==> src/rtl/sort_pkg.sv <==
// Shared defaults and types for the sorted drain buffer.
package sort_pkg;
    localparam int DATA_W_DEF = 7;
    localparam int DEPTH_DEF  = 15;

    typedef logic [DATA_W_DEF-1:0] data_t;

    typedef enum logic {
        FILL  = 1'b0,
        DRAIN = 1'b1
    } state_t;
endpackage

==> src/rtl/sort_cell.sv <==
// One slot of the insertion-sort array: holds a value, shifts up on insert
// (when the slot to its left is already greater than the new value) or down on pop.
module sort_cell #(
    parameter int DATA_W = sort_pkg::DATA_W_DEF
) (
    input  logic              clk,
    input  logic              rst_n,
    input  logic              ins_en,
    input  logic              shd_en,
    input  logic              occupied,
    input  logic [DATA_W-1:0] left_val,
    input  logic [DATA_W-1:0] right_val,
    input  logic [DATA_W-1:0] new_val,
    input  logic              left_gt,
    output logic [DATA_W-1:0] val,
    output logic              gt
);
    logic [DATA_W-1:0] val_reg;

    // An empty slot behaves as +infinity, so the first empty slot claims the
    // new value when no occupied slot is greater; equal values stay behind.
    assign gt  = !occupied || (val_reg > new_val);
    assign val = val_reg;

    always_ff @(posedge clk or negedge rst_n) begin
        if (!rst_n) begin
            val_reg <= '0;
        end else if (ins_en) begin
            if (left_gt) begin
                val_reg <= left_val;
            end else if (gt) begin
                val_reg <= new_val;
            end
        end else if (shd_en) begin
            val_reg <= right_val;
        end
    end
endmodule

==> src/rtl/sorted_drain_buffer.sv <==
// Collects a batch of values kept in ascending order on arrival, then drains
// them smallest-first on a valid/ready stream.
module sorted_drain_buffer
    import sort_pkg::*;
#(
    parameter int DATA_W = sort_pkg::DATA_W_DEF,
    parameter int DEPTH  = sort_pkg::DEPTH_DEF,
    localparam int CNT_W = $clog2(DEPTH + 1)
) (
    input  logic              clk,
    input  logic              rst_n,
    input  logic              in_valid,
    output logic              in_ready,
    input  logic [DATA_W-1:0] in_data,
    input  logic              in_last,
    output logic              out_valid,
    input  logic              out_ready,
    output logic [DATA_W-1:0] out_data,
    output logic              out_last,
    output logic [CNT_W-1:0]  count
);
    state_t            state_reg, state_next;
    logic [CNT_W-1:0]  count_reg, count_next;
    logic [DATA_W-1:0] slot_val [DEPTH];
    logic              slot_gt  [DEPTH];
    logic              accept;
    logic              pop;

    assign in_ready  = (state_reg == FILL) && (count_reg < CNT_W'(DEPTH));
    assign out_valid = (state_reg == DRAIN);
    assign out_data  = out_valid ? slot_val[0] : '0;
    assign out_last  = out_valid && (count_reg == CNT_W'(1));
    assign count     = count_reg;

    assign accept = in_valid && in_ready;
    assign pop    = out_valid && out_ready;

    generate
        for (genvar gi = 0; gi < DEPTH; gi++) begin : g_cell
            logic [DATA_W-1:0] left_val;
            logic [DATA_W-1:0] right_val;
            logic              left_gt;

            if (gi == 0) begin : g_first
                assign left_val = '0;
                assign left_gt  = 1'b0;
            end else begin : g_mid
                assign left_val = slot_val[gi-1];
                assign left_gt  = slot_gt[gi-1];
            end

            // The top slot refills with zero on pop so unused slots stay clear.
            if (gi == DEPTH - 1) begin : g_last
                assign right_val = '0;
            end else begin : g_inner
                assign right_val = slot_val[gi+1];
            end

            sort_cell #(
                .DATA_W (DATA_W)
            ) u_cell (
                .clk       (clk),
                .rst_n     (rst_n),
                .ins_en    (accept),
                .shd_en    (pop),
                .occupied  (CNT_W'(gi) < count_reg),
                .left_val  (left_val),
                .right_val (right_val),
                .new_val   (in_data),
                .left_gt   (left_gt),
                .val       (slot_val[gi]),
                .gt        (slot_gt[gi])
            );
        end
    endgenerate

    always_ff @(posedge clk or negedge rst_n) begin
        if (!rst_n) begin
            state_reg <= FILL;
            count_reg <= '0;
        end else begin
            state_reg <= state_next;
            count_reg <= count_next;
        end
    end

    always_comb begin
        state_next = state_reg;
        count_next = count_reg;
        case (state_reg)
            FILL: begin
                if (accept) begin
                    count_next = count_reg + CNT_W'(1);
                    if (in_last || (count_reg == CNT_W'(DEPTH - 1))) begin
                        state_next = DRAIN;
                    end
                end
            end
            DRAIN: begin
                if (pop) begin
                    count_next = count_reg - CNT_W'(1);
                    if (count_reg == CNT_W'(1)) begin
                        state_next = FILL;
                    end
                end
            end
            default: begin
                state_next = FILL;
                count_next = '0;
            end
        endcase
    end
endmodule

==> config.mk <==
export PLATFORM = asap7
export DESIGN_NAME = sorted_drain_buffer
export DESIGN_NICKNAME = d
export VERILOG_FILES = /design/src/rtl/sort_pkg.sv /design/src/rtl/sort_cell.sv /design/src/rtl/sorted_drain_buffer.sv
export SDC_FILE = /design/constraint.sdc
export NUM_CORES = 1
export LEC_CHECK = 0
export BUFFER_PORTS_ARGS = -buffer_cell BUFx4_ASAP7_75t_R
export CORE_MARGIN = 1.2
export CORE_UTILIZATION = 55
export CORNER = TC
export CTS_CLUSTER_SIZE = 14
export DETAILED_ROUTE_END_ITERATION = 7
export PLACE_DENSITY = 0.76
export RECOVER_POWER = 100
export SYNTH_ARGS = -nofsm -noshare
export SYNTH_HDL_FRONTEND = slang
export SYNTH_SLANG_ARGS = --single-unit
==> constraint.sdc <==
# times in ps, capacitances in fF
create_clock -name clk -period 410 [get_ports clk]
set_clock_uncertainty 10 [all_clocks]
set_input_delay 123 -clock clk [delete_from_list [all_inputs] [get_ports clk]]
set_output_delay 123 -clock clk [all_outputs]
set_load 1 [all_outputs]
# Yosys cells after proc, flatten, opt, wreduce, memory -nomap -nowiden
# Index checks and enable logic that the tools add are counted.
# Widths: inputs -> output; s select.
# op_classes
addsub	2
n_reduce_logical	52
n_bitwise	1
eq_ne	19
order_cmp	31
muxes	68
# ops
cell	n
$mux 7	60
$gt 7x7->1	15
$ne 3x1->1 const B	14
$reduce_and 2->1	16
$lt 4x4->1 const A	7
$logic_or 1x1->1	16
$lt 3x4->1 const A	4
$logic_not 1->1	15
$lt 1x4->1 const A	2
$lt 2x4->1 const A	2
$mux 4	2
$pmux 4 s2	1
$add 4x1->4 const B	1
$eq 4x1->1 const B	1
$eq 4x4->1 const B	1
$logic_and 1x1->1	4
$lt 4x4->1 const B	1
$mux 1	4
$ne 2x1->1 const B	2
$sub 4x1->4 const B	1
$ne 2x2->1 const B	1
$pmux 1 s2	1
$reduce_bool 2->1	1
$not 1->1	1
# totals
ff_bits	110
output_inout_bits	14
inputBits	12
wordCells	190

# Longest topological paths before layout
# Gate-level depths: netlist (run 1).
# logic_depth
word_depth	6
depth_mapped	9
ltp_nobuf	6

# Hierarchy
# Synthesis (run 1) repeated with hierarchy kept, for this count alone.
# unflattened
cells_unflattened	1930
area_unflattened_um2	228.396
# by_module_without_submodules
mod	instances	seq_area_each_um2	area_per_inst_um2	cells_per_inst
sort_cell	15	2.654	14.711	124
sorted_drain_buffer	1	1.895	7.727	70

# Worst setup path before layout (run 1)
# OpenSTA, ideal clock, no wires.
# synth_path
kind	in2reg
startpoint	input port in_data[3]
endpoint	register g_cell[6].u_cell.val_reg[5]
path_slack_ps	1.9
arrival_ps	375.9
t_required_ps	377.8
n_path_buf	3
cell_stages	9
setup_time_ps	22.2
cell_sequence	BUFx4f -> BUFx3 -> XNOR2x2 -> OR3x1 -> OA211x2 -> OA21x2 -> BUFx2 -> AOI22x1 -> AO32x1
# synth_between
elab_chain_len	4
elab_cells_between_ends	8
classes_between	2 x order compare; 1 x eq/ne; 2 x mux; 3 x reduce/logical
# synth_lines
item	line	text
start: declaration	sorted_drain_buffer.sv:14	input logic [DATA_W-1:0] in_data,
$gt 7x7->1	sort_cell.sv:22	assign gt = !occupied || (val_reg > new_val);
$logic_or 1x1->1	sort_cell.sv:22	
$ne 3x1->1 (no line) or $mux 7 (tied branches)	--	
$reduce_and 2->1 (no line) or $mux 7 (tied branches)	--	
end signal: assignment	sort_cell.sv:30	val_reg <= left_val;
end signal: assignment	sort_cell.sv:32	val_reg <= new_val;
end signal: assignment	sort_cell.sv:35	val_reg <= right_val;
end: declaration	sort_cell.sv:18	logic [DATA_W-1:0] val_reg;
# Several ways; a longest one is shown, not always the timed one.
# A chain may end at the register's enable or synchronous reset.

# Worst setup path after layout (run 1)
# layout_path
startpoint	register count_reg[1], in the netlist count[1]
endpoint	output port out_last
# layout_between
elab_chain_len	2
# layout_lines
item	line	text
start: declaration	sorted_drain_buffer.sv:23	logic [CNT_W-1:0] count_reg, count_next;
start signal: assignment	sorted_drain_buffer.sv:83	count_reg <= count_next;
$eq 4x1->1	sorted_drain_buffer.sv:32	assign out_last = out_valid && (count_reg == CNT_W'(1));
$logic_and 1x1->1	sorted_drain_buffer.sv:32	
end: declaration	sorted_drain_buffer.sv:19	output logic out_last,
# Every way passes these cells.

==> results of run 1 <==
worst reg2reg max path, stage delays in order (launching register included):
cell and delay [ps]:
DFFASRHQNx1 69, BUFx2 27, NOR2x1 32, AO21x1 73, BUFx6f 43, AND2x2 36, AO21x1 50, AO32x1 40
path summary, 6_finish.rpt:
kind / start / end / slack [ps] / depth (start not counted)
max: count[1] / out_last / 7 / 5
max reg2reg: count[3] / g_cell[11].u_cell.val[0] / 11 / 7
max in group asynchronous: rst_n / g_cell[4].u_cell.val[5] / 125 / 2
min: g_cell[14].u_cell.val[6] / g_cell[14].u_cell.val[6] / 58 / 2
min reg2reg: g_cell[14].u_cell.val[6] / g_cell[14].u_cell.val[6] / 58 / 2
min in group asynchronous: rst_n / g_cell[14].u_cell.val[5] / 80 / 1
cell usage in the layout (no fill, tap or decap), types with 31 or more instances in the layout:
master	Yosys	final
NAND2x1	86	86
TIEHIx1	1	110
XOR2x2	32	32
OR2x2	31	31
BUFx3	18	133
AO32x1	79	79
OR3x1	31	31
OA211x2	58	58
DFFASRHQNx1	110	110
AO21x1	97	97
BUFx4	0	33
XNOR2x2	45	45
OA21x2	73	73
AND2x2	62	62
BUFx6f	3	35
NOR2x1	34	34
AOI22x1	36	36
INVx1	108	107
report_power, final:
part           switching, mW  internal (mW)  leakage (nW)
clock network          0.111         0.0728          2.29
registers              0.240          0.532          18.6
logic                   1.09           1.12           118
logic make-up (layout without fill, tap and decap cells):
family | count (synthesis) | count (layout) | share of synthesized area
other | 1 | 110 | 0.000268
AO/OA/AOI/OAI | 529 | 529 | 0.408
AND/OR/NAND/NOR | 307 | 307 | 0.174
XOR/XNOR | 78 | 78 | 0.0768
buffers and inverters | 211 | 329 | 0.0791
adder cells (fa/ha/maj) | 7 | 7 | 0.00564
flip-flops | 110 | 110 | 0.256
cell type report:
cell class,count,area share
inverters,108,0.0255
multi-input cells,921,0.584
well taps,126,0.0198
clock buffers,12,0.00809
repair buffers,205,0.110
clock inverters,4,0.00173
flip-flops and latches,110,0.225
tie cells,110,0.0259
stage by stage:
stage	power (mW)	setup slack (ps)
floorplan	2.46	1.91
CTS	3.12	1.34
finish	3.17	7.38
global placement	2.90	-21.3
global route	3.27	-0.0498
detailed placement	2.93	-27.0
metal layers:
layer | part of all wire | vias up
M4 | 0.13 | 74
M5 | 0.017 | 0
M1 | - | 4939
M6 | 0 | 0
M7 | 0 | -
M2 | 0.33 | 7490
M3 | 0.51 | 1153
repair_timing:
action,4_1_cts,5_1_grt
pin swaps,0,2
endpoints found under the setup margin,2,2
gates resized for setup,6,3
setup buffers,2,12
cloned,0,0
==> flow_summary_export.csv, run 1 <==
group,metric,value,unit
setup_path,cp_data_required_time,277,ps
die,die_h,19.6,um
layout,drive_gt1_frac,0.406,
die,start_util,0.558,
yosys,synth_top_area_frac,0.256,
clock_tree,ctsHoldBuffers,0,
placed_design,dp.cells,1566,
yosys,synth_common_cells,"DFFASRHQNx1 (110), INVx1 (108), AO21x1 (97)",
timing,setup_viol,0,
die,dieArea,385,um2
setup_path,start_kind,"register",
drt,routedWlPerCell,2.63,um
timing,layout_min_cycle_time,403,ps
setup_path,max_stage_delay,70,ps
yosys,yosys_warnings,1,
timing,hold_viol,0,
yosys,ys_ff_latch,110,
layout,nets,1477,
yosys,avgSynthCellArea,0.131,um2
drt,drc,0,
global_routing,use_m2,0.307,
clock_tree,clk_pin_slew,34,ps
global_routing,grt-ovfl-total,0,
drt,dr.pass1.iters,4,
setup_path,cp_top_family,"buffers and inverters",
power,powerDensity,17100,nW/um2
die,ioPinCount,26,
run,cap_violations,0,
drt,m3_length,2160,um
global_routing,use_m4,0.0264,
drt,vias,13656,
power,ir_drop,6230,uV
timing,worstMarginPinSlew,278,ps
yosys,synth_area_leaders,"DFFASRHQNx1 (26%), AO32x1 (5.7%), AO21x1 (5.2%)",
layout,ff_latch_area,41.7,um2
yosys,syn_inst,1243,
yosys,synth_cell_types,42,
status,status,"complete, no violations",
yosys,async_flop_share,1.00,
placed_design,routabilityCongestion,0.596,
drt,ant_nets,0,
global_routing,grt-busiest-layer,"M2",
timing,post-route-period-util,0.982,
yosys,ys_dominant_reg_cell,"DFFASRHQNx1",
timing,tns,0,ps
timing,relSlewSlack,0.132,
yosys,synth_top_area_cell,"DFFASRHQNx1",
clock_tree,cts.path.max_buffers,2,
die,core_area,292,um2
placed_design,port_buffers,25,
layout,post-route-util,0.635,
setup_path,endpoint_kind,"output pin",
setup_path,slowest_stage,"DFFASRHQNx1",
layout,antenna_cells,0,
worst_hold_path,hold_class,"register to register",
drt,drt-initial-drc-count,450,
global_routing,grt_max_degree,56,
clock_tree,clk_latency,71,ps
yosys,ys_seq_area_frac,0.256,
timing,max_freq,2480,MHz
clock_tree,htreeDepth,3,
clock_tree,cts_inserted_buffers,9,
drt,dr_wl_m4,559,um
global_routing,grt_pass1_wl,6430,um
yosys,netlist_area,163,um2
layout,multiInputGateArea,108,um2
setup_path,arrival,270,ps
placed_design,dp_hpwl,3180,um
clock_tree,clock_sinks,110,
global_routing,grt_util_m3,0.277,
placed_design,placed_area,183,um2
clock_tree,tritoncts,"done",
drt,wl_m2,1400,um
die,rows,63,
layout,largest_reg_flops,105,
setup_path,critPathBufInv,4,
layout,num-fill-cells,1478,
setup_path,crit_type,"register to output pin",
setup_path,crit_chain,"BUFx6f > INVx2 > OR5x1 > INVx1 > BUFx4",
power,p_leak,139,nW
layout,final_cell_area,186,um2
drt,drt_wl_total,4190,um
layout,layout.cells.non_filler,1596,
setup_path,worstPathMaxFanout,6,
global_routing,grt.total_usage,0.130,
global_routing,grt_pass1_vias,11917,
clock_tree,cts-root-buf,"BUFx4",
yosys,synth.most_common_cell,"DFFASRHQNx1",
die,die_x,19.6,um
drt,vias_per_cell,8.56,
timing,whs,58.4,ps
layout,area_growth,13.8,%
timing,drv_slew,0,
(Power assumes the default switching activity.)
==> run 2, diff against run 1 <==
clock period = 364 ps   (was 410 ps; I/O delays follow)
==> flow_summary_export.csv, run 2 (same netlist as run 1, synthesis figures left out) <==
group,metric,value,unit
status,status,"finished, violations left",
status,violations,"setup timing",
drt,wl_m2,1380,um
timing,hold_viol,0,
layout,multiInputGateArea,109,um2
timing,layout_min_cycle_time,386,ps
drt,drt_wl_total,4290,um
power,intPower,2.06,mW
layout,area_growth,17.7,%
clock_tree,cts.path.max_buffers,2,
timing,max_freq,2590,MHz
setup_path,endpoint_kind,"register",
setup_path,r2r_start,"count[2]",
die,die_x,19.6,um
global_routing,grt_max_degree,48,
setup_path,arrival,445,ps
placed_design,port_buffers,25,
drt,vias,14026,
power,powerDensity,19400,nW/um2
power,power_frac_comb,0.718,
power,p_leak,148,nW
layout,antenna_cells,0,
global_routing,grt.total_usage,0.133,
timing,worstMarginPinSlew,229,ps
drt,dr_wl_m4,589,um
clock_tree,tritoncts,"done",
global_routing,grt_pass1_vias,12170,
setup_path,crit_start,"count[2]",
layout,largest_reg_flops,105,
drt,drt-initial-drc-count,433,
timing,whs,56.9,ps
clock_tree,clock_sinks,110,
setup_path,cp_data_required_time,423,ps
timing,layout_setup_ws,-21.6,ps
power,total_power,3.73,mW
setup_path,start_kind,"register",
die,die_h,19.6,um
global_routing,grt-ovfl-total,0,
power,clkPwrFrac,0.059,
layout,ff_latch_area,41.7,um2
global_routing,grt_pass1_wl,6510,um
layout,layout_common_cells,"BUFx3 (171), DFFASRHQNx1 (110), TIEHIx1 (110), INVx1 (103), AO21x1 (95)",
setup_path,reg2reg_to,"g_cell[2].u_cell.val[4]",
drt,m3_length,2230,um
placed_design,routabilityCongestion,0.627,
setup_path,reg2reg_depth,9,
timing,post-route-period-util,1.06,
drt,drc,0,
setup_path,worstPathMaxFanout,32,
die,rows,63,
layout,drive_gt1_frac,0.435,
clock_tree,cts-root-buf,"BUFx4",
placed_design,dp_hpwl,3260,um
timing,drv_slew,0,
layout,nets,1527,
drt,routedWlPerCell,2.61,um
clock_tree,cts_inserted_buffers,9,
clock_tree,clk_pin_slew,34,ps
die,core_area,292,um2
setup_path,worstSetupEndpoint,"g_cell[2].u_cell.val[4]",
die,ioPinCount,26,
layout,final_common_cell,"BUFx3",
die,dieArea,385,um2
worst_hold_path,hold_class,"register to register",
setup_path,crit_type,"register to register",
die,start_util,0.558,
setup_path,r2r_slack,-22,ps
timing,setup_viol,78,
timing,rsz0062_at_grt,"true",
power,ir_drop,7880,uV
layout,num-fill-cells,1497,
drt,vias_per_cell,8.53,
run,cap_violations,0,
power,p_sw,1.67,mW
clock_tree,htreeDepth,3,
drt,dr.pass1.iters,6,
power,p_seq_frac,0.224,
layout,layout.cells.non_filler,1645,
power,sw_frac_of_total,0.448,
timing,relSlewSlack,0.285,
placed_design,dp.cells,1615,
placed_design,pre_cts_ws,-62.6,ps
clock_tree,clk_latency,73,ps
drt,ant_nets,0,
-- run 2: cell types whose count changed in the layout (fill, tap and decap cells not counted), moves of 2 or more --
cell | before | now
BUFx6f | 35 | 50
BUFx3 | 133 | 171
NOR2x2 | 0 | 7
AO21x2 | 0 | 2
INVx1 | 107 | 103
BUFx2 | 11 | 8
NOR2x1 | 34 | 27
AO21x1 | 97 | 95
BUFx4f | 0 | 10
BUFx4 | 33 | 24
-- run 2: power groups by stage --
stage / logic, mW / registers, mW / clock network, mW
global route: 2.77 / 0.844 / 0.229
detailed placement: 2.57 / 0.840 / 0
floorplan: 1.98 / 0.818 / 0
finish: 2.67 / 0.833 / 0.219
CTS: 2.62 / 0.825 / 0.220
global placement: 2.54 / 0.839 / 0
-- run 2: worst min path at each step --
stage	from	end	slack [ps]	cells past startpoint
finish	g_cell[14].u_cell.val[5]	g_cell[14].u_cell.val[5]	57	2
global route	g_cell[14].u_cell.val[5]	g_cell[14].u_cell.val[5]	58	2
CTS	rst_n	g_cell[14].u_cell.val[2]	37	1
detailed placement	g_cell[14].u_cell.val[5]	g_cell[14].u_cell.val[5]	58	2
global placement	g_cell[14].u_cell.val[5]	g_cell[14].u_cell.val[5]	59	2
floorplan	g_cell[11].u_cell.val[1]	g_cell[11].u_cell.val[1]	55	1
-- run 2: stage by stage --
stage	util	cell area (um2)	setup TNS [ps]
final	0.657	192	-683
after CTS	0.654	191	-38.7
after floorplan	-	170	-677
after global placement	0.642	188	-5222
after detailed placement	0.642	188	-5422
after global routing	0.657	192	-1105
-- run 2: layout make-up --
cell class | count | share of cell area
multi-input combinational | 921 | 0.568
sequential | 110 | 0.217
timing repair buffer | 255 | 0.134
inverter | 108 | 0.0253
tie | 110 | 0.0251
tap | 126 | 0.0191
clock buffer | 13 | 0.00889
clock inverter | 2 | 0.00228
-- run 2: timing repair --
item                                    in CTS  in global routing
hold buffers                                 0                  0
pin swaps                                    2                  4
setup buffers                               13                  3
resized for setup                           14                 20
endpoints found under the setup margin       5                 11
-- run 2: worst max-delay path, stage by stage, from the launching register on --
cell and delay, ps:
DFFASRHQNx1 71, BUFx3 25, BUFx3 21, NOR2x1 30
AO21x1 52, BUFx2 40, BUFx6f 31, NAND2x1 14
OA211x2 37, AO32x1 32
-- run 2: routing by layer --
metal / vias up / share of wire / GRT usage
M2: 7662 / 0.32 / 0.304
M5: 2 / 0.021 / 0.0271
M7: - / 0 / 0
M6: 0 / 0 / 0
M3: 1240 / 0.52 / 0.286
M4: 84 / 0.14 / 0.0265
M1: 5038 / - / -
==> run 3, diff against run 2 <==
SKIP_CTS_REPAIR_TIMING = 1   (was default)
==> flow_summary_export.csv, run 3 (same netlist as run 1, synthesis figures left out) <==
group,metric,value,unit
status,status,"finished, violations left",
status,violations,"setup timing",
power,powerDensity,19400,nW/um2
setup_path,reg2reg_depth,8,
drt,vias_per_cell,8.47,
timing,max_freq,2550,MHz
drt,drt_wl_total,4280,um
clock_tree,htreeDepth,3,
power,p_seq_frac,0.225,
power,ir_drop,7780,uV
clock_tree,clk_latency,74,ps
timing,layout_setup_ws,-28.6,ps
clock_tree,cts_inserted_buffers,9,
die,core_area,292,um2
drt,dr.pass1.iters,5,
setup_path,crit_type,"register to output pin",
power,p_sw,1.66,mW
global_routing,grt_max_degree,48,
timing,rsz0062_at_grt,"true",
power,sw_frac_of_total,0.447,
layout,final_cell_area,191,um2
layout,post-route-util,0.655,
run,cap_violations,0,
die,start_util,0.558,
drt,drt-initial-drc-count,426,
die,rows,63,
timing,relSlewSlack,0.282,
timing,layout_min_cycle_time,393,ps
power,intPower,2.05,mW
layout,drive_gt1_frac,0.430,
worst_hold_path,worstHoldPathCells,2,
placed_design,routabilityCongestion,0.627,
worst_hold_path,hold_class,"register to register",
power,clkPwrFrac,0.059,
timing,post-route-period-util,1.08,
layout,layout_common_cells,"BUFx3 (175), DFFASRHQNx1 (110), TIEHIx1 (110), INVx1 (104), AO21x1 (95)",
setup_path,endpoint_kind,"output pin",
setup_path,arrival,273,ps
layout,nets,1527,
power,power_frac_comb,0.716,
clock_tree,cts.path.max_buffers,2,
timing,setup_viol,22,
drt,vias,13938,
drt,routedWlPerCell,2.60,um
timing,worstMarginPinSlew,230,ps
drt,drc,0,
clock_tree,tritoncts,"done",
placed_design,port_buffers,25,
die,die_h,19.6,um
die,die_x,19.6,um
layout,antenna_cells,0,
placed_design,placed_area,188,um2
die,dieArea,385,um2
timing,hold_viol,0,
drt,ant_nets,0,
placed_design,dp_hpwl,3260,um
layout,area_growth,17.3,%
setup_path,worstPathMaxFanout,5,
layout,final_common_cell,"BUFx3",
global_routing,grt_pass1_wl,6480,um
power,p_leak,147,nW
global_routing,grt-ovfl-total,0,
setup_path,cp_data_required_time,245,ps
global_routing,grt_pass1_vias,12078,
power,total_power,3.70,mW
global_routing,grt.total_usage,0.132,
clock_tree,clk_pin_slew,32,ps
clock_tree,cts-root-buf,"BUFx4",
die,ioPinCount,26,
setup_path,start_kind,"register",
timing,drv_slew,0,
layout,largest_reg_flops,105,
clock_tree,clock_sinks,110,
[run 3: worst max-delay path: stages (launching register included)]
cell,delay [ps]
DFFASRHQNx1,72
BUFx3,31
INVx4,8
OR5x1,54
INVx1,15
BUFx4f,19
[run 3: power groups by stage]
stage / logic (mW) / registers [mW] / clock network (mW)
global route: 2.75 / 0.843 / 0.228
global placement: 2.54 / 0.839 / 0
finish: 2.65 / 0.833 / 0.219
CTS: 2.58 / 0.830 / 0.220
floorplan: 1.98 / 0.818 / 0
detailed placement: 2.57 / 0.840 / 0
[run 3: metrics by stage]
step | hold slack (ps) | std cells | setup TNS, ps | setup slack [ps]
after floorplan | 55.2 | 1352 | -677 | -13.6
after global placement | 59.0 | 1615 | -5222 | -58.2
after detailed placement | 58.4 | 1615 | -5422 | -62.6
after CTS | 37.0 | 1630 | -155 | -60.9
after global routing | 58.2 | 1645 | -259 | -35.3
final | 56.7 | 1645 | -140 | -28.6
[run 3: cell type report]
type / instances / area, um2
Clock buffer: 13 / 1.71
Timing Repair Buffer: 255 / 25.5
Tap cell: 126 / 3.67
Inverter: 108 / 4.87
Fill cell: 1514 / 101
Tie cell: 110 / 4.81
Sequential cell: 110 / 41.7
Clock inverter: 2 / 0.437
Multi-Input combinational cell: 921 / 109
[run 3: final timing paths]
check / end / slack (ps) / startpoint
hold reg to reg: g_cell[14].u_cell.val[5] / 57 / g_cell[14].u_cell.val[5]
setup / recovery: out_last / -29 / count[1]
max in group asynchronous: g_cell[1].u_cell.val[0] / 135 / rst_n
setup reg to reg: g_cell[2].u_cell.val[4] / -10 / count[2]
hold / removal: g_cell[14].u_cell.val[5] / 57 / g_cell[14].u_cell.val[5]
min in group asynchronous: g_cell[14].u_cell.val[3] / 66 / rst_n
[run 3: layer usage]
layer  track usage  wire (um)
M3           0.287       2240
M6               0          4
M7               0          0
M5          0.0251         88
M4          0.0230        577
M2           0.304       1370
